[config.mk]
export PLATFORM = asap7
export DESIGN_NAME = wash_sequencer_flat
export DESIGN_NICKNAME = d
export VERILOG_FILES = /design/src/rtl/wash_sequencer_if.sv /design/src/rtl/wash_sequencer.sv /design/src/flat_wrapper.sv
export SDC_FILE = /design/constraint.sdc
export NUM_CORES = 1
export LEC_CHECK = 0
export BUFFER_PORTS_ARGS = -buffer_cell BUFx2_ASAP7_75t_R
export CORE_ASPECT_RATIO = 0.75
export CORE_UTILIZATION = 45
export CORNER = TC
export CTS_CLUSTER_DIAMETER = 15
export CTS_CLUSTER_SIZE = 20
export DETAILED_ROUTE_END_ITERATION = 12
export HOLD_SLACK_MARGIN = 8.0
export PLACE_DENSITY = 0.65
export SETUP_SLACK_MARGIN = 15.0
export SYNTH_ARGS = -nofsm -noshare
export SYNTH_HDL_FRONTEND = slang
export SYNTH_SLANG_ARGS = --single-unit
[constraint.sdc]
# times in ps, capacitances in fF
create_clock -name clk -period 830 [get_ports clk]
set_input_delay 207.5 -clock clk [delete_from_list [all_inputs] [get_ports clk]]
set_output_delay 207.5 -clock clk [all_outputs]
set_load 2 [all_outputs]
[src/rtl/wash_sequencer_if.sv]
// Control and status bundle between billing/front panel and the wash sequencer.
interface wash_sequencer_if;
  // start, pause and abort are single-cycle strobes with no ready; the sequencer
  // samples them on every rising clk edge and silently drops any that are not
  // legal in the current phase.
  logic       start;
  logic [1:0] mode;
  logic       pause;
  logic       abort;
  logic [2:0] phase;
  logic       paused;
  logic [6:0] remain;
  logic [7:0] remain_bcd;
  logic       busy;
  logic       door_lock;
  logic       valve;
  logic [1:0] motor;
  logic       drain;
  logic       done;
  logic       aborted;

  modport master (
    output start, mode, pause, abort,
    input  phase, paused, remain, remain_bcd, busy, door_lock, valve, motor, drain, done, aborted
  );

  modport slave (
    input  start, mode, pause, abort,
    output phase, paused, remain, remain_bcd, busy, door_lock, valve, motor, drain, done, aborted
  );
endinterface

[src/rtl/wash_sequencer.sv]
// Washing machine program sequencer: fill, wash, rinse and spin phases timed by
// per-phase second countdowns, with pause, abort-to-drain and a done pulse.
module wash_sequencer #(
  parameter int TICK_DIV     = 100000000,
  parameter int FILL_S       = 3,
  parameter int WASH_S_SMALL = 5,
  parameter int WASH_S_MED   = 8,
  parameter int WASH_S_LARGE = 12,
  parameter int RINSE_S      = 4,
  parameter int SPIN_S       = 6,
  parameter int DRAIN_S      = 2
) (
  input  logic             clk,
  input  logic             rst,
  wash_sequencer_if.slave  bus
);
  typedef enum logic [2:0] {
    IDLE  = 3'd0,
    FILL  = 3'd1,
    WASH  = 3'd2,
    RINSE = 3'd3,
    SPIN  = 3'd4,
    DRAIN = 3'd5,
    DONE  = 3'd6
  } state_t;

  localparam int CW = (TICK_DIV > 1) ? $clog2(TICK_DIV) : 1;
  localparam logic [CW-1:0] CNT_MAX = CW'(TICK_DIV - 1);

  state_t        state, state_n;
  logic [CW-1:0] cnt, cnt_n;
  logic [1:0]    mode_r, mode_n;
  logic [6:0]    remain_n;
  logic          paused_n, aborted_n, done_n;
  logic          busy_n, act_n, valve_n, drain_n;
  logic [1:0]    motor_n;
  logic          runnable, run, tick;

  function automatic logic [6:0] dur(input state_t s, input logic [1:0] m);
    case (s)
      FILL:  dur = 7'(FILL_S);
      WASH:  case (m)
               2'b10:   dur = 7'(WASH_S_MED);
               2'b11:   dur = 7'(WASH_S_LARGE);
               default: dur = 7'(WASH_S_SMALL);
             endcase
      RINSE: dur = 7'(RINSE_S);
      SPIN:  dur = 7'(SPIN_S);
      DRAIN: dur = 7'(DRAIN_S);
      default: dur = 7'd0;
    endcase
  endfunction

  // First program phase at or after s with a nonzero duration; DONE if none remain.
  function automatic state_t first_from(input logic [2:0] s, input logic [1:0] m);
    first_from = DONE;
    for (int i = 4; i >= 1; i--) begin
      if (3'(i) >= s && dur(state_t'(3'(i)), m) != 7'd0) first_from = state_t'(3'(i));
    end
  endfunction

  assign runnable = (state == FILL) || (state == WASH) || (state == RINSE) || (state == SPIN);
  assign run      = (runnable || state == DRAIN) && !bus.paused;
  assign tick     = run && (cnt == CNT_MAX);

  always_comb begin
    state_n   = state;
    remain_n  = bus.remain;
    cnt_n     = cnt;
    mode_n    = mode_r;
    paused_n  = bus.paused;
    aborted_n = bus.aborted;
    done_n    = 1'b0;
    case (state)
      IDLE: begin
        if (bus.start) begin
          mode_n    = bus.mode;
          aborted_n = 1'b0;
          state_n   = first_from((bus.mode == 2'b00) ? SPIN : FILL, bus.mode);
        end
      end
      DONE: state_n = IDLE;
      default: begin
        if (bus.abort && runnable) begin
          state_n   = DRAIN;
          paused_n  = 1'b0;
          aborted_n = 1'b1;
        end else if (bus.pause && runnable) begin
          // The prescaler still moves this cycle, but a coinciding tick is lost.
          paused_n = !bus.paused;
          if (run) cnt_n = tick ? '0 : cnt + 1'b1;
        end else if (run) begin
          if (!tick) begin
            cnt_n = cnt + 1'b1;
          end else if (bus.remain > 7'd1) begin
            remain_n = bus.remain - 7'd1;
            cnt_n    = '0;
          end else begin
            state_n = (state == DRAIN) ? DONE : first_from(3'(state) + 3'd1, mode_r);
          end
        end
      end
    endcase
    if (state_n != state) begin
      remain_n = dur(state_n, mode_n);
      cnt_n    = '0;
      done_n   = (state_n == DONE);
    end
    busy_n  = (state_n == FILL) || (state_n == WASH) || (state_n == RINSE) ||
              (state_n == SPIN) || (state_n == DRAIN);
    act_n   = busy_n && !paused_n;
    valve_n = act_n && (state_n == FILL || state_n == RINSE);
    motor_n = {act_n && (state_n == SPIN), act_n && (state_n == WASH || state_n == RINSE)};
    drain_n = act_n && (state_n == SPIN || state_n == DRAIN);
  end

  always_ff @(posedge clk or negedge rst) begin
    if (!rst) begin
      state         <= IDLE;
      cnt           <= '0;
      mode_r        <= 2'b00;
      bus.phase     <= 3'd0;
      bus.paused    <= 1'b0;
      bus.remain    <= 7'd0;
      bus.busy      <= 1'b0;
      bus.door_lock <= 1'b0;
      bus.valve     <= 1'b0;
      bus.motor     <= 2'b00;
      bus.drain     <= 1'b0;
      bus.done      <= 1'b0;
      bus.aborted   <= 1'b0;
    end else begin
      state         <= state_n;
      cnt           <= cnt_n;
      mode_r        <= mode_n;
      bus.phase     <= state_n;
      bus.paused    <= paused_n;
      bus.remain    <= remain_n;
      bus.busy      <= busy_n;
      bus.door_lock <= busy_n;
      bus.valve     <= valve_n;
      bus.motor     <= motor_n;
      bus.drain     <= drain_n;
      bus.done      <= done_n;
      bus.aborted   <= aborted_n;
    end
  end

  assign bus.remain_bcd = {4'(bus.remain / 7'd10), 4'(bus.remain % 7'd10)};
endmodule

[src/flat_wrapper.sv]
// flat-port wrapper written by rule: the top's interface ports become plain ports
module wash_sequencer_flat 
#(
  parameter int TICK_DIV     = 100000000,
  parameter int FILL_S       = 3,
  parameter int WASH_S_SMALL = 5,
  parameter int WASH_S_MED   = 8,
  parameter int WASH_S_LARGE = 12,
  parameter int RINSE_S      = 4,
  parameter int SPIN_S       = 6,
  parameter int DRAIN_S      = 2
)
  (clk, rst, bus_start, bus_mode, bus_pause, bus_abort, bus_phase, bus_paused, bus_remain, bus_remain_bcd, bus_busy, bus_door_lock, bus_valve, bus_motor, bus_drain, bus_done, bus_aborted);
  wash_sequencer_if bus_i ();
  input  logic clk;
  input  logic rst;
  input wire logic [$bits(bus_i.start)-1:0] bus_start;
  input wire logic [$bits(bus_i.mode)-1:0] bus_mode;
  input wire logic [$bits(bus_i.pause)-1:0] bus_pause;
  input wire logic [$bits(bus_i.abort)-1:0] bus_abort;
  output wire logic [$bits(bus_i.phase)-1:0] bus_phase;
  output wire logic [$bits(bus_i.paused)-1:0] bus_paused;
  output wire logic [$bits(bus_i.remain)-1:0] bus_remain;
  output wire logic [$bits(bus_i.remain_bcd)-1:0] bus_remain_bcd;
  output wire logic [$bits(bus_i.busy)-1:0] bus_busy;
  output wire logic [$bits(bus_i.door_lock)-1:0] bus_door_lock;
  output wire logic [$bits(bus_i.valve)-1:0] bus_valve;
  output wire logic [$bits(bus_i.motor)-1:0] bus_motor;
  output wire logic [$bits(bus_i.drain)-1:0] bus_drain;
  output wire logic [$bits(bus_i.done)-1:0] bus_done;
  output wire logic [$bits(bus_i.aborted)-1:0] bus_aborted;
  assign bus_i.start = bus_start;
  assign bus_i.mode = bus_mode;
  assign bus_i.pause = bus_pause;
  assign bus_i.abort = bus_abort;
  assign bus_phase = bus_i.phase;
  assign bus_paused = bus_i.paused;
  assign bus_remain = bus_i.remain;
  assign bus_remain_bcd = bus_i.remain_bcd;
  assign bus_busy = bus_i.busy;
  assign bus_door_lock = bus_i.door_lock;
  assign bus_valve = bus_i.valve;
  assign bus_motor = bus_i.motor;
  assign bus_drain = bus_i.drain;
  assign bus_done = bus_i.done;
  assign bus_aborted = bus_i.aborted;
  wash_sequencer #(.TICK_DIV(TICK_DIV), .FILL_S(FILL_S), .WASH_S_SMALL(WASH_S_SMALL), .WASH_S_MED(WASH_S_MED), .WASH_S_LARGE(WASH_S_LARGE), .RINSE_S(RINSE_S), .SPIN_S(SPIN_S), .DRAIN_S(DRAIN_S)) u_core (.clk(clk), .rst(rst), .bus(bus_i));
endmodule
=== Yosys cells after proc, flatten, opt, wreduce, memory -nomap -nowiden ===
Index checks and enable logic that the tools add are counted.
Widths: inputs -> output; s select.

* Add/subtract/negate cells: 3
* Multiply operators: 0
* Div/mod/pow operators: 2
* Magnitude comparators: 9
* Eq/ne operators: 25
* Shift-type cells: 0
* Multiplexer cells: 54
* Bitwise logic cells: 1
* Reductions and logical operators: 36

{| class="wikitable"
|+ Operators by type and width
! cell !! count
|-
| $mux 27 || 9
|-
| $mux 7 || 15
|-
| $mux 3 || 14
|-
| $pmux 7 s5 || 1
|-
| $add 27x1->27 const B || 1
|-
| $eq 27x27->1 const B || 1
|-
| $pmux 4 s2 || 3
|-
| $eq 3x3->1 const B || 6
|-
| $reduce_bool 7->1 || 2
|-
| $eq 2x2->1 const B || 6
|-
| $eq 3x2->1 const B || 4
|-
| $ge 2x3->1 const A || 4
|-
| $logic_and 1x1->1 || 11
|-
| $logic_or 1x1->1 || 11
|-
| $mux 2 || 4
|-
| $reduce_bool 2->1 || 4
|-
| $div 7x4->7 const B || 1
|-
| $gt 7x1->1 const B || 1
|-
| $mod 7x4->7 const B || 1
|-
| $sub 7x1->7 const B || 1
|-
| $eq 3x1->1 const B || 2
|-
| $ge 1x3->1 const A || 2
|-
| $ge 3x3->1 const A || 2
|-
| $mux 1 || 6
|-
| other kinds (15) || 18
|}

* Register bits: 47
* Bits in latches: 0
* Memory bits (writable): 0
* Bits in read-only memories: 0
* Bits of input ports: 7
* Output and inout port bits: 27
* Word-level logic and storage cells: 141
* Memories: 0

=== Depth between registers and ports, before layout ===
Gate-level depths: netlist (run 1).

* Word-level depth: 30
* Mapped depth: 10
* Gate-level depth less buffers: 8

=== Least setup slack after synthesis (run 1) ===
No wires, ideal clock.

* Path type: register to output
* From: register u_core.bus.remain[5] (netlist name)
* To: output bus_remain_bcd[1]
* Arrival time: 269.0 ps
* Data required time: 622.5 ps
* Slack: 353.5 ps
* Stages on the path, launching flop included: 9
* Buffers on the path: 1
* Cell sequence: DFFASRHQNx1 BUFx2 INVx1 AND2x2 OAI21x1 OAI21x1 AO32x1 AO21x1 XNOR2x2

* Longest elaborated chain between the ends: 1

{| class="wikitable"
|+ RTL lines
! what !! RTL line !! RTL
|-
| $mod 7x4->7 || wash_sequencer.sv:149 || <nowiki>assign bus.remain_bcd = {4'(bus.remain / 7'd10), 4'(bus.remain % 7'd10)};</nowiki>
|-
| end: declaration || flat_wrapper.sv:24 || <nowiki>output wire logic [$bits(bus_i.remain_bcd)-1:0] bus_remain_bcd;</nowiki>
|}

No other way between the ends.

=== Worst setup path in the final report (run 1) ===
* From: register u_core.bus.remain[5] (netlist name)
* To: output bus_remain_bcd[1]

* Longest elaborated chain between the ends: 1

{| class="wikitable"
|+ RTL lines
! what !! RTL line
|-
| $mod 7x4->7 || wash_sequencer.sv:149
|}

No other way between the ends.

==> PnR_summary.wiki, run 1 <==
{| class="wikitable"
! Metric !! Value
|-
| Wire length on M4 || 82 um
|-
| Crit end category || primary output
|-
| Final-report max-slew violation count || 0
|-
| Clock latency on the worst-skew pair || 59 ps
|-
| Maximum number of pins on one net before global-route repair || 48
|-
| Setup slack, reg-to-reg || 374 ps
|-
| Layout cell share with drive strength beyond 1 || 28.2%
|-
| R2r startpoint || u_core.bus.phase[2]$_DFF_PN0_
|-
| CTS tree || done
|-
| Post-cts repair resize count || 0
|-
| Number of top-level pins || 34
|-
| Crit start category || flip-flop
|-
| Measured slew at the worst slew-check pin || 211 ps
|-
| Number of remaining DRC errors || 0
|-
| Setup TNS after final layout || 0 ps
|-
| Clock sink count || 47
|-
| Worst Setup Slack post-DPL || 279 ps
|-
| Gp weighted congestion || 0.552
|-
| Vias after detailed routing || 3575
|-
| Per-instance average area after synthesis || 0.130 um2
|-
| Hold_buf cts || 0
|-
| Number of warnings reported in the yosys synthesis log || 1
|-
| Routed length per placed instance || 1.79 um
|-
| H-tree levels || 2
|-
| Post-route antenna net violation count || 0
|-
| Headroom to the max-slew limit || 33.9%
|-
| Portion of the clock cycle consumed by the worst path in the final layout || 74.7%
|-
| Fin nets || 446
|-
| Initial Util || 45.7%
|-
| Data arrival, critical path || 412 ps
|-
| Max-capacitance violation count || 0
|-
| Routed wl M3 || 417 um
|-
| Global-route wire length before repair || 1500 um
|-
| Die Height || 11.0 um
|-
| Cell area after technology mapping || 48.8 um2
|-
| Routed vias/inst || 7.07
|-
| Antenna diode count || 0
|-
| Critical-path maximum fanout || 16
|-
| Iteration-0 DRC count of the detailed router || 100
|-
| Detailed-placement wirelength estimate || 674 um
|-
| Type of the worst setup path || reg -> out
|-
| End of the worst register-to-register path || u_core.bus.remain[2]$_DFFE_PN0P_
|-
| Post-detailed-routing wire length || 906 um
|-
| Static Leak || 40.2 nW
|-
| Req. time, crit path || 623 ps
|-
| Num rows || 33
|-
| Number of buffers created by CTS || 5
|-
| Crit. Startpoint || u_core.bus.remain[5]$_DFFE_PN0P_
|-
| Run status || finished clean
|-
| Setup repair after global routing missed its margin || false
|-
| Grt total ovfl || 0
|-
| Gate count after technology mapping || 374
|-
| Die boundary width || 14.0 um
|-
| PortBufs || 33
|-
| Maximum resistive drop on vdd || 1180 uV
|-
| Clk Tree Root Cell || BUFx4_ASAP7_75t_R
|-
| Post-synthesis sequential area ratio || 36.5%
|-
| Unique masters post-synth || 37
|-
| Number of iterations in the first detailed-routing pass || 4
|-
| Count of cells along the worst register-to-register path || 7
|-
| Minimum clock period || 620 ps
|-
| Area of the core region || 107 um2
|-
| Worst setup path end || bus_remain_bcd[1]
|-
| Number of endpoints failing setup at the final stage || 0
|-
| Clock transition at path regs || 29 ps
|-
| Final hold violation count || 0
|-
| Clock Skew || 5.23 ps
|-
| Max Buffers Root-to-Sink || 2
|-
| Tightest hold margin || 56.9 ps
|-
| Area added between synthesis and finish || 11.6%
|-
| Post-CTS Setup Repair Bufs || 0
|-
| Worst Hold Class || reg -> reg
|-
| Flops & latches, synth || 47
|-
| Vias in the first global route || 3261
|-
| Power per standard cell area || 4220 nW/um2
|-
| Crit path setup slack, layout || 210 ps
|-
| M2 layer wirelength in the final routing || 393 um
|-
| Fmax achieved || 1610 MHz
|-
| Die ar. || 154 um2
|-
| GRT Overall Usage || 7.29%
|}
[metal layers]
metal  track usage, %  vias to the layer above  share of wire (%)
M1                  -                     1373                  -
M2               18.9                     2002                 43
M3               13.5                      175                 46
M4               2.29                       25                9.1
M5              0.867                        0                1.4
M6                  0                        0                  0
M7                  0                        -                  0
[sequential cells by signal, summed over array words and instances, names as in the netlist]
name,flops
u_core.bus.remain,7
u_core.bus.phase,3
u_core.bus.paused,1
u_core.bus.busy,1
u_core.bus.done,1
u_core.bus.valve,1
u_core.mode_r,2
u_core.bus.drain,1
u_core.bus.aborted,1
u_core.cnt,27
u_core.bus.motor,2
[critical path, cell delays in order (launching register included)]
cell and delay [ps]:
DFFASRHQNx1_ASAP7_75t_R 111, INVx1_ASAP7_75t_R 60, AND2x2_ASAP7_75t_R 47, OAI21x1_ASAP7_75t_R 13, OAI21x1_ASAP7_75t_R 13, AO32x1_ASAP7_75t_R 31, AO21x1_ASAP7_75t_R 26, XNOR2x2_ASAP7_75t_R 30
BUFx2_ASAP7_75t_R 21
[cell usage after synthesis (all sizes together)]
library cell | n | area [um2]
DFFASRHQN | 47 | 17.8
AO31 | 1 | 0.233
OR5 | 4 | 0.467
TIEHI | 1 | 0.0437
AO221 | 2 | 0.292
NAND2 | 26 | 2.27
AND2 | 27 | 2.36
NOR2 | 12 | 1.05
AO32 | 5 | 0.583
AND3 | 39 | 3.41
OR3 | 18 | 1.57
AO21 | 22 | 1.94
AND4 | 13 | 1.33
OA31 | 1 | 0.219
MAJ | 2 | 0.262
OA211 | 6 | 0.700
AO211 | 1 | 0.233
OAI21 | 12 | 1.40
AND5 | 2 | 0.408
AO222 | 1 | 0.175
OR2 | 6 | 0.525
AOI21 | 10 | 1.17
AO22 | 3 | 0.394
XNOR2 | 13 | 2.08
OAI22 | 1 | 0.146
BUF | 21 | 1.57
AOI22 | 1 | 0.146
OR4 | 9 | 0.933
OA21 | 13 | 1.33
INV | 44 | 1.95
NOR3 | 4 | 0.642
XOR2 | 7 | 1.12
[metrics by stage]
step	cell area, um2	power, mW	cells	utilization (%)
finish	54.4	0.230	506	51.0
global route	54.4	0.240	506	51.0
global placement	53.6	0.191	498	50.1
floorplan	50.8	0.175	420	-
detailed placement	53.6	0.192	498	50.1
CTS	54.4	0.231	506	51.0
[placed cells by master, fill, tap and decap left out, types with 5 or more instances in the layout]
cell	n
AND2x2_ASAP7_75t_R	27
AND3x1_ASAP7_75t_R	39
AND4x1_ASAP7_75t_R	13
AO21x1_ASAP7_75t_R	21
AO32x1_ASAP7_75t_R	5
AOI21x1_ASAP7_75t_R	10
BUFx2_ASAP7_75t_R	33
BUFx4_ASAP7_75t_R	5
DFFASRHQNx1_ASAP7_75t_R	47
INVx1_ASAP7_75t_R	42
NAND2x1_ASAP7_75t_R	26
NOR2x1_ASAP7_75t_R	12
OA211x2_ASAP7_75t_R	6
OA21x2_ASAP7_75t_R	13
OAI21x1_ASAP7_75t_R	12
OR2x2_ASAP7_75t_R	6
OR3x1_ASAP7_75t_R	18
OR4x1_ASAP7_75t_R	8
TIEHIx1_ASAP7_75t_R	47
XNOR2x2_ASAP7_75t_R	13
XOR2x2_ASAP7_75t_R	7
[worst min path at each step]
stage                                           to                      startpoint  cells after the start
global route        u_core.bus.aborted$_DFFE_PN0P_  u_core.bus.aborted$_DFFE_PN0P_                      1
floorplan           u_core.bus.aborted$_DFFE_PN0P_  u_core.bus.aborted$_DFFE_PN0P_                      1
finish              u_core.bus.aborted$_DFFE_PN0P_  u_core.bus.aborted$_DFFE_PN0P_                      1
CTS                 u_core.bus.aborted$_DFFE_PN0P_  u_core.bus.aborted$_DFFE_PN0P_                      1
detailed placement  u_core.bus.aborted$_DFFE_PN0P_  u_core.bus.aborted$_DFFE_PN0P_                      1
global placement    u_core.bus.aborted$_DFFE_PN0P_  u_core.bus.aborted$_DFFE_PN0P_                      1
[power breakdown]
group	internal (mW)	switching [mW]	total (mW)
registers	0.0661	0.0208	0.0869
clock network	0.0173	0.0227	0.0399
logic	0.0525	0.0505	0.103
total	0.136	0.0939	0.230
[kinds of logic (layout without fill, tap and decap cells)]
| group | after synthesis | in the layout | synth area share, % |
|---|---|---|---|
| XOR/XNOR | 20 | 20 | 6.58 |
| adder cells (fa/ha/maj) | 2 | 2 | 0.538 |
| flip-flops | 47 | 47 | 36.5 |
| AND/OR/NAND/NOR | 160 | 160 | 30.7 |
| buffers and inverters | 65 | 85 | 7.23 |
| AO/OA/AOI/OAI | 79 | 79 | 18.4 |
| other | 1 | 47 | 0.0897 |
[layout make-up]
cell class / instances / area, um2
Clock buffer: 6 / 0.714
Clock inverter: 2 / 0.175
Multi-Input combinational cell: 261 / 27.4
Tie cell: 47 / 2.06
Inverter: 44 / 1.95
Timing Repair Buffer: 33 / 2.41
Sequential cell: 47 / 17.8
Fill cell: 603 / 52.4
Tap cell: 66 / 1.92
(Power assumes the default switching activity.)
==> run 2, diff against run 1 <==
--- a/config.mk
+++ b/config.mk
@@ -5,6 +5,7 @@
 export SDC_FILE = /design/constraint.sdc
 export NUM_CORES = 1
 export LEC_CHECK = 0
+export ABC_AREA = 1
 export BUFFER_PORTS_ARGS = -buffer_cell BUFx2_ASAP7_75t_R
 export CORE_ASPECT_RATIO = 0.75
 export CORE_UTILIZATION = 45
@@ -13,7 +14,6 @@
 export CTS_CLUSTER_SIZE = 20
 export DETAILED_ROUTE_END_ITERATION = 12
 export HOLD_SLACK_MARGIN = 8.0
-export PLACE_DENSITY = 0.65
 export SETUP_SLACK_MARGIN = 15.0
 export SYNTH_ARGS = -nofsm -noshare
 export SYNTH_HDL_FRONTEND = slang
==> constraint.sdc (replaced) <==
# times in ps, capacitances in fF
create_clock -name clk -period 600 [get_ports clk]
set_input_delay 150 -clock clk [delete_from_list [all_inputs] [get_ports clk]]
set_output_delay 150 -clock clk [all_outputs]
set_load 2 [all_outputs]
==> run 2 against run 1 <==
Against the previous run: critical endpoint is now bus_remain_bcd[2]; non-clock buffer count up 13; critical path type unchanged; critical path depth up 6; clock power up 32%.
==> PnR_summary.wiki, run 2 <==
{| class="wikitable"
! Metric !! Value
|-
| Run status || finished clean
|-
| Die Height || 11.8 um
|-
| Clock latency on the worst-skew pair || 61 ps
|-
| Portion of the clock cycle consumed by the worst path in the final layout || 95.7%
|-
| Fmax achieved || 1740 MHz
|-
| Number of warnings reported in the yosys synthesis log || 1
|-
| Count of cells along the worst register-to-register path || 13
|-
| Register with the most flip-flops || u_core.cnt
|-
| Detailed-placement wirelength estimate || 747 um
|-
| Type of the worst setup path || reg -> out
|-
| Vias after detailed routing || 3717
|-
| Die ar. || 179 um2
|-
| Number of iterations in the first detailed-routing pass || 2
|-
| H-tree levels || 2
|-
| Worst Hold Class || reg -> reg
|-
| Num rows || 36
|-
| Fraction of registers with async set or reset after synthesis || 100%
|-
| Minimum clock period || 574 ps
|-
| Final-report max-slew violation count || 0
|-
| Commonest cells after routing, fill and taps aside || NOR2x1_ASAP7_75t_R (55), INVx1_ASAP7_75t_R (54), NAND2x1_ASAP7_75t_R (49), DFFASRHQNx1_ASAP7_75t_R (47), TIEHIx1_ASAP7_75t_R (47)
|-
| Internal power contribution || 214 uW
|-
| Iteration-0 DRC count of the detailed router || 57
|-
| R2r startpoint || u_core.bus.phase[1]$_DFF_PN0_
|-
| Routed wl M3 || 425 um
|-
| Data arrival, critical path || 424 ps
|-
| Max-capacitance violation count || 0
|-
| Fin nets || 514
|-
| Gate count after technology mapping || 423
|-
| Headroom to the max-slew limit || 34.1%
|-
| Fin util || 51.0%
|-
| Post-synthesis sequential area ratio || 30.7%
|-
| Combinational share of power || 68.6%
|-
| Clock Skew || 5.69 ps
|-
| Hold EP || u_core.cnt[2]$_DFFE_PN0P_
|-
| Part of the power in registers || 20.9%
|-
| Area added between synthesis and finish || 11.7%
|-
| Number of buffers created by CTS || 5
|-
| Per-instance average area after synthesis || 0.137 um2
|-
| Antenna diode count || 0
|-
| Clock sink count || 47
|-
| Most numerous cell on the critical path || NOR2x1_ASAP7_75t_R
|-
| Setup repair after global routing missed its margin || true
|-
| Routed length per placed instance || 1.66 um
|-
| GRT Overall Usage || 6.90%
|-
| Delay of the slowest critical-path stage || 71 ps
|-
| Setup TNS after final layout || 0 ps
|-
| Post-layout instance count excluding filler cells || 580
|-
| Setup slack, reg-to-reg || 61 ps
|-
| Routed vias/inst || 6.41
|-
| Fillcell total || 700
|-
| Crit path setup slack, layout || 25.8 ps
|-
| Initial Util || 45.6%
|-
| Layout cell share with drive strength beyond 1 || 28.0%
|-
| Vias in the first global route || 3383
|-
| Max Buffers Root-to-Sink || 2
|-
| Worst Setup Slack post-DPL || 51.0 ps
|-
| PortBufs || 33
|-
| Area contributors post-synth || DFFASRHQNx1_ASAP7_75t_R (31%), NOR2x1_ASAP7_75t_R (8.3%), NAND3x1_ASAP7_75t_R (8.0%), XOR2x2_ASAP7_75t_R (8.0%), NAND2x1_ASAP7_75t_R (7.4%)
|-
| Flip-flop count of the largest register, all copies and words added || 27
|-
| M2 layer wirelength in the final routing || 445 um
|-
| Cell area after technology mapping || 57.9 um2
|-
| Leading cell type in the layout, fill and taps excluded || NOR2x1_ASAP7_75t_R
|-
| Switch share || 57.3%
|-
| Unique masters post-synth || 34
|-
| Share of power burned in the clock network || 10.5%
|-
| Final hold violation count || 0
|-
| Measured slew at the worst slew-check pin || 211 ps
|-
| Startpoint of the tightest hold check path || u_core.cnt[2]$_DFFE_PN0P_
|-
| Cell type with the largest total area after synthesis || DFFASRHQNx1_ASAP7_75t_R
|-
| CTS tree || done
|-
| Hold_buf cts || 0
|-
| Total instance count after detailed placement || 562
|-
| Area of the core region || 127 um2
|-
| Maximum resistive drop on vdd || 3150 uV
|-
| Main flop type after synthesis || DFFASRHQNx1_ASAP7_75t_R
|-
| Cell with the largest stage delay on the worst path || DFFASRHQNx1_ASAP7_75t_R
|-
| Die boundary width || 15.1 um
|-
| Global-route wire length before repair || 1610 um
|-
| Clk Tree Root Cell || BUFx4_ASAP7_75t_R
|-
| Wire length on M4 || 65 um
|-
| Flops & latches, synth || 47
|-
| Crit start category || flip-flop
|-
| Number of top-level pins || 34
|-
| Synth cell count leaders || INVx1_ASAP7_75t_R (56), NOR2x1_ASAP7_75t_R (55), NAND2x1_ASAP7_75t_R (49), DFFASRHQNx1_ASAP7_75t_R (47), OAI21x1_ASAP7_75t_R (30)
|-
| Post-route antenna net violation count || 0
|-
| End of the worst register-to-register path || u_core.cnt[24]$_DFFE_PN0P_
|-
| Number of endpoints failing setup at the final stage || 0
|-
| Most frequent cell after synthesis || INVx1_ASAP7_75t_R
|-
| Worst Hold Path Cells || 1
|-
| Crit end category || primary output
|-
| Area share of the leading cell type in the synthesized netlist || 30.7%
|-
| Net Sw Power || 287 uW
|-
| Maximum number of pins on one net before global-route repair || 48
|-
| Gp weighted congestion || 0.545
|-
| Post-detailed-routing wire length || 960 um
|-
| Number of remaining DRC errors || 0
|-
| Power per standard cell area || 7740 nW/um2
|-
| Grt total ovfl || 0
|-
| Cell chain of the critical path || INVx2, AO21x1, AOI21x1, OAI21x1, BUFx3, NOR2x1, INVx1, AND2x2, AOI21x1, XOR2x2, NOR2x1, AOI211x1, NOR2x1, BUFx2
|-
| Top flop regs || u_core.cnt x27, u_core.bus.remain x7, u_core.bus.phase x3
|-
| Clock transition at path regs || 28 ps
|-
| Critical-path maximum fanout || 6
|-
| Static Leak || 50.4 nW
|-
| Req. time, crit path || 450 ps
|}
==> run 2: repair_timing <==
action | in CTS | in global routing
pin swaps | 2 | 7
endpoints found under the setup margin | 4 | 3
resized for setup | 2 | 1
setup buffers | 6 | 4
==> run 2: layout make-up <==
| type | instances | area [um2] | area share [%] |
|---|---|---|---|
| tap | 72 | 2.10 | 3.24 |
| multi-input combinational | 297 | 35.4 | 54.7 |
| clock inverter | 3 | 0.292 | 0.451 |
| timing repair buffer | 46 | 3.56 | 5.50 |
| clock buffer | 5 | 0.510 | 0.788 |
| inverter | 63 | 2.96 | 4.57 |
| tie | 47 | 2.06 | 3.18 |
| sequential | 47 | 17.8 | 27.5 |
==> run 2: how the worst max path moves through the flow <==
stage,from,end,slack (ps),cells past startpoint
final,u_core.bus.remain[4]$_DFFE_PN0P_,bus_remain_bcd[2],26,14
after global routing,u_core.bus.remain[4]$_DFFE_PN0P_,bus_remain_bcd[1],6,15
after CTS,u_core.bus.remain[6]$_DFFE_PN0P_,bus_remain_bcd[2],21,12
after detailed placement,u_core.bus.remain[4]$_DFFE_PN0P_,bus_remain_bcd[1],51,13
after global placement,u_core.bus.remain[4]$_DFFE_PN0P_,bus_remain_bcd[1],52,13
after floorplan,u_core.bus.remain[4]$_DFFE_PN0P_,bus_remain_bcd[2],79,11
==> run 2: worst max-delay path, delay by kind of cell (launching register included) <==
kind	cells	cell delay [ps]
buf+inv	4	81
simple gates	4	65
xor+xnor	1	44
compound gates	5	102
flops	1	71
==> run 2: kinds of logic after synthesis <==
family | synth area share [%]
buf+inv | 8.03
flops | 30.7
xor+xnor | 8.30
compound gates | 14.6
simple gates | 38.2
other cells | 0.0755
==> run 2: power by group through the flow <==
stage          combinational (mW)  clock, mW  sequential (mW)
4_1_cts                     0.343     0.0541            0.105
6_report                    0.343     0.0527            0.105
3_3_place_gp                0.338          0            0.108
2_1_floorplan               0.330          0            0.103
5_1_grt                     0.364     0.0566            0.106
3_5_place_dp                0.340          0            0.108
==> run 2: layer usage <==
layer,GRT usage [%],part of all wire [%],vias to the layer above
M1,-,-,1451
M2,18.3,46,2100
M3,12.2,44,138
M4,1.99,6.8,28
M5,1.37,2.4,0
M6,0,0,0
M7,0,0,-
==> run 2: metrics by stage <==
step | hold WS [ps] | cell area, um2 | power, mW
2_1_floorplan | 59.9 | 60.0 | 0.433
3_3_place_gp | 62.3 | 63.0 | 0.446
3_5_place_dp | 62.3 | 63.0 | 0.448
4_1_cts | 61.1 | 64.4 | 0.502
5_1_grt | 62.7 | 64.7 | 0.526
6_report | 60.5 | 64.7 | 0.501
==> run 3, diff against run 2 <==
--- a/config.mk
+++ b/config.mk
@@ -7,6 +7,7 @@
 export LEC_CHECK = 0
 export ABC_AREA = 1
 export BUFFER_PORTS_ARGS = -buffer_cell BUFx2_ASAP7_75t_R
+export CAP_MARGIN = 5
 export CORE_ASPECT_RATIO = 0.75
 export CORE_UTILIZATION = 45
 export CORNER = TC
@@ -14,6 +15,7 @@
 export CTS_CLUSTER_SIZE = 20
 export DETAILED_ROUTE_END_ITERATION = 12
 export HOLD_SLACK_MARGIN = 8.0
+export MAX_ROUTING_LAYER = M5
 export SETUP_SLACK_MARGIN = 15.0
 export SYNTH_ARGS = -nofsm -noshare
 export SYNTH_HDL_FRONTEND = slang
==> constraint.sdc (replaced) <==
# times in ps, capacitances in fF
create_clock -name clk -period 600 [get_ports clk]
set_input_delay 90 -clock clk [delete_from_list [all_inputs] [get_ports clk]]
set_output_delay 90 -clock clk [all_outputs]
set_load 2 [all_outputs]
==> run 3 against run 2 <==
Against the previous run: die area is the same; global-route usage increased by 2.0 points; non-clock buffer count down 10; setup slack better by 18 ps; critical endpoint is now bus_remain_bcd[1]; highest routed layer unchanged.
==> PnR_summary.wiki, run 3 (synthesis results as in run 2) <==
{| class="wikitable"
! Metric !! Value
|-
| Routed length per placed instance || 1.71 um
|-
| Worst Hold Path Cells || 2
|-
| Data arrival, critical path || 466 ps
|-
| GRT Overall Usage || 8.91%
|-
| Vias after detailed routing || 3617
|-
| Portion of the clock cycle consumed by the worst path in the final layout || 92.7%
|-
| Global-route track usage on M3 || 11.9%
|-
| Flip-flop count of the largest register, all copies and words added || 27
|-
| Final-report max-slew violation count || 0
|-
| Maximum resistive drop on vdd || 4530 uV
|-
| Worst Setup Slack post-DPL || 60.5 ps
|-
| Register with the most flip-flops || u_core.cnt
|-
| Clock latency on the worst-skew pair || 60 ps
|-
| Global routing usage on M2 || 18.6%
|-
| Tightest hold margin || 53.2 ps
|-
| M2 layer wirelength in the final routing || 482 um
|-
| Num rows || 36
|-
| Area of the core region || 127 um2
|-
| Vias in the first global route || 3245
|-
| Die Height || 11.8 um
|-
| Setup repair after global routing missed its margin || false
|-
| Gp weighted congestion || 0.582
|-
| Setup TNS after final layout || 0 ps
|-
| Req. time, crit path || 510 ps
|-
| Measured slew at the worst slew-check pin || 216 ps
|-
| Cell with the largest stage delay on the worst path || DFFASRHQNx1_ASAP7_75t_R
|-
| Commonest cells after routing, fill and taps aside || INVx1_ASAP7_75t_R (56), NOR2x1_ASAP7_75t_R (55), NAND2x1_ASAP7_75t_R (49), DFFASRHQNx1_ASAP7_75t_R (47), TIEHIx1_ASAP7_75t_R (47)
|-
| Delay of the slowest critical-path stage || 74 ps
|-
| Crit start category || flip-flop
|-
| Area added between synthesis and finish || 10.1%
|-
| Max-capacitance violation count || 0
|-
| Critical-path maximum fanout || 6
|-
| Crit path setup slack, layout || 43.8 ps
|-
| Clock Skew || 4.99 ps
|-
| Grt total ovfl || 0
|-
| Number of remaining DRC errors || 0
|-
| Routed wl M3 || 415 um
|-
| Fmax achieved || 1800 MHz
|-
| Layout cell share with drive strength beyond 1 || 26.1%
|-
| Clk Tree Root Cell || BUFx4_ASAP7_75t_R
|-
| Number of top-level pins || 34
|-
| Fin util || 50.2%
|-
| Iteration-0 DRC count of the detailed router || 81
|-
| Type of the worst setup path || reg -> out
|-
| H-tree levels || 2
|-
| Cell chain of the critical path || INVx1, AO21x1, AOI21x1, OAI21x1, XOR2x2, NAND2x1, AOI21x1, NOR2x1, OAI21x1, OAI21x1, AOI21x1, NOR2x1, BUFx2
|-
| R2r startpoint || u_core.bus.phase[1]$_DFF_PN0_
|-
| Worst Hold Class || in -> reg
|-
| Detailed-placement wirelength estimate || 734 um
|-
| Fin nets || 504
|-
| Minimum clock period || 556 ps
|-
| Post-route antenna net violation count || 0
|-
| Power per standard cell area || 7710 nW/um2
|-
| End of the worst register-to-register path || u_core.cnt[8]$_DFFE_PN0P_
|-
| Final hold violation count || 0
|-
| Headroom to the max-slew limit || 32.4%
|-
| Leading cell type in the layout, fill and taps excluded || INVx1_ASAP7_75t_R
|-
| Number of iterations in the first detailed-routing pass || 3
|-
| Number of buffers created by CTS || 5
|-
| Post-detailed-routing wire length || 972 um
|-
| Gr busiest metal || M2
|-
| Run status || finished clean
|-
| Wire length on M4 || 50 um
|-
| Routed vias/inst || 6.35
|-
| Maximum number of pins on one net before global-route repair || 50
|-
| Die ar. || 179 um2
|-
| Count of cells along the worst register-to-register path || 12
|-
| Crit end category || primary output
|-
| Setup slack, reg-to-reg || 47 ps
|-
| Clock transition at path regs || 31 ps
|-
| Static Leak || 48.7 nW
|-
| Clock sink count || 47
|-
| CTS tree || done
|-
| Post-cts repair resize count || 0
|-
| Antenna diode count || 0
|-
| Top flop regs || u_core.cnt x27, u_core.bus.remain x7, u_core.bus.phase x3
|-
| Max Buffers Root-to-Sink || 2
|-
| Fillcell total || 684
|-
| Number of endpoints failing setup at the final stage || 0
|-
| Worst setup path end || bus_remain_bcd[1]
|-
| Initial Util || 45.6%
|-
| PortBufs || 33
|-
| Grt M4 use || 1.68%
|-
| Crit. Startpoint || u_core.bus.remain[4]$_DFFE_PN0P_
|-
| Global-route wire length before repair || 1580 um
|-
| Die boundary width || 15.1 um
|}
[run 3: power breakdown]
| part | internal [mW] | switching (mW) |
|---|---|---|
| clock network | 0.0174 | 0.0328 |
| logic | 0.103 | 0.234 |
| registers | 0.0873 | 0.0184 |
| total | 0.207 | 0.285 |
[run 3: cell type report]
cell class	count	area, um2	share of cell area, %
tie	47	2.06	3.22
sequential	47	17.8	27.9
timing repair buffer	36	2.73	4.27
clock inverter	3	0.233	0.366
multi-input combinational	297	35.4	55.5
tap	72	2.10	3.29
inverter	63	2.93	4.59
clock buffer	5	0.510	0.800
[run 3: critical path, delay by kind of cell (launching register included)]
family / cells / cell delay, ps
xor gates and xnor gates: 1 / 47
and+or+nand+nor: 3 / 53
DFF: 1 / 74
buffers and inverters: 2 / 55
AOI/OAI and AO/OA: 7 / 175
[run 3: metal layers]
metal  part of all wire (%)  vias up
M1                        -     1432
M2                       50     2033
M3                       43      124
M4                      5.1       28
M5                      2.5        0
M6                        0        0
M7                        0        -
[run 3: stage by stage]
| stage | total power, mW | area (um2) | cells |
|---|---|---|---|
| 6_report | 0.492 | 63.8 | 570 |
| 5_1_grt | 0.516 | 63.8 | 570 |
| 4_1_cts | 0.498 | 63.7 | 569 |
| 3_5_place_dp | 0.448 | 63.0 | 561 |
| 3_3_place_gp | 0.446 | 63.0 | 561 |
| 2_1_floorplan | 0.433 | 60.0 | 469 |
[run 3: worst min-delay path by stage]
| stage | startpoint | slack, ps | endpoint |
|---|---|---|---|
| after floorplan | u_core.cnt[2]$_DFFE_PN0P_ | 60 | u_core.cnt[2]$_DFFE_PN0P_ |
| after global placement | u_core.cnt[2]$_DFFE_PN0P_ | 62 | u_core.cnt[2]$_DFFE_PN0P_ |
| after detailed placement | u_core.cnt[2]$_DFFE_PN0P_ | 63 | u_core.cnt[2]$_DFFE_PN0P_ |
| after CTS | bus_mode[0] | 52 | u_core.mode_r[0]$_DFF_PN0_ |
| after global routing | bus_mode[0] | 51 | u_core.mode_r[0]$_DFF_PN0_ |
| final | bus_mode[0] | 53 | u_core.mode_r[0]$_DFF_PN0_ |
[run 3: what timing repair did]
item,4_1_cts,5_1_grt
endpoints found under the setup margin,0,2
hold buffers,0,0
endpoints found under the hold margin,0,0
setup buffers,0,1
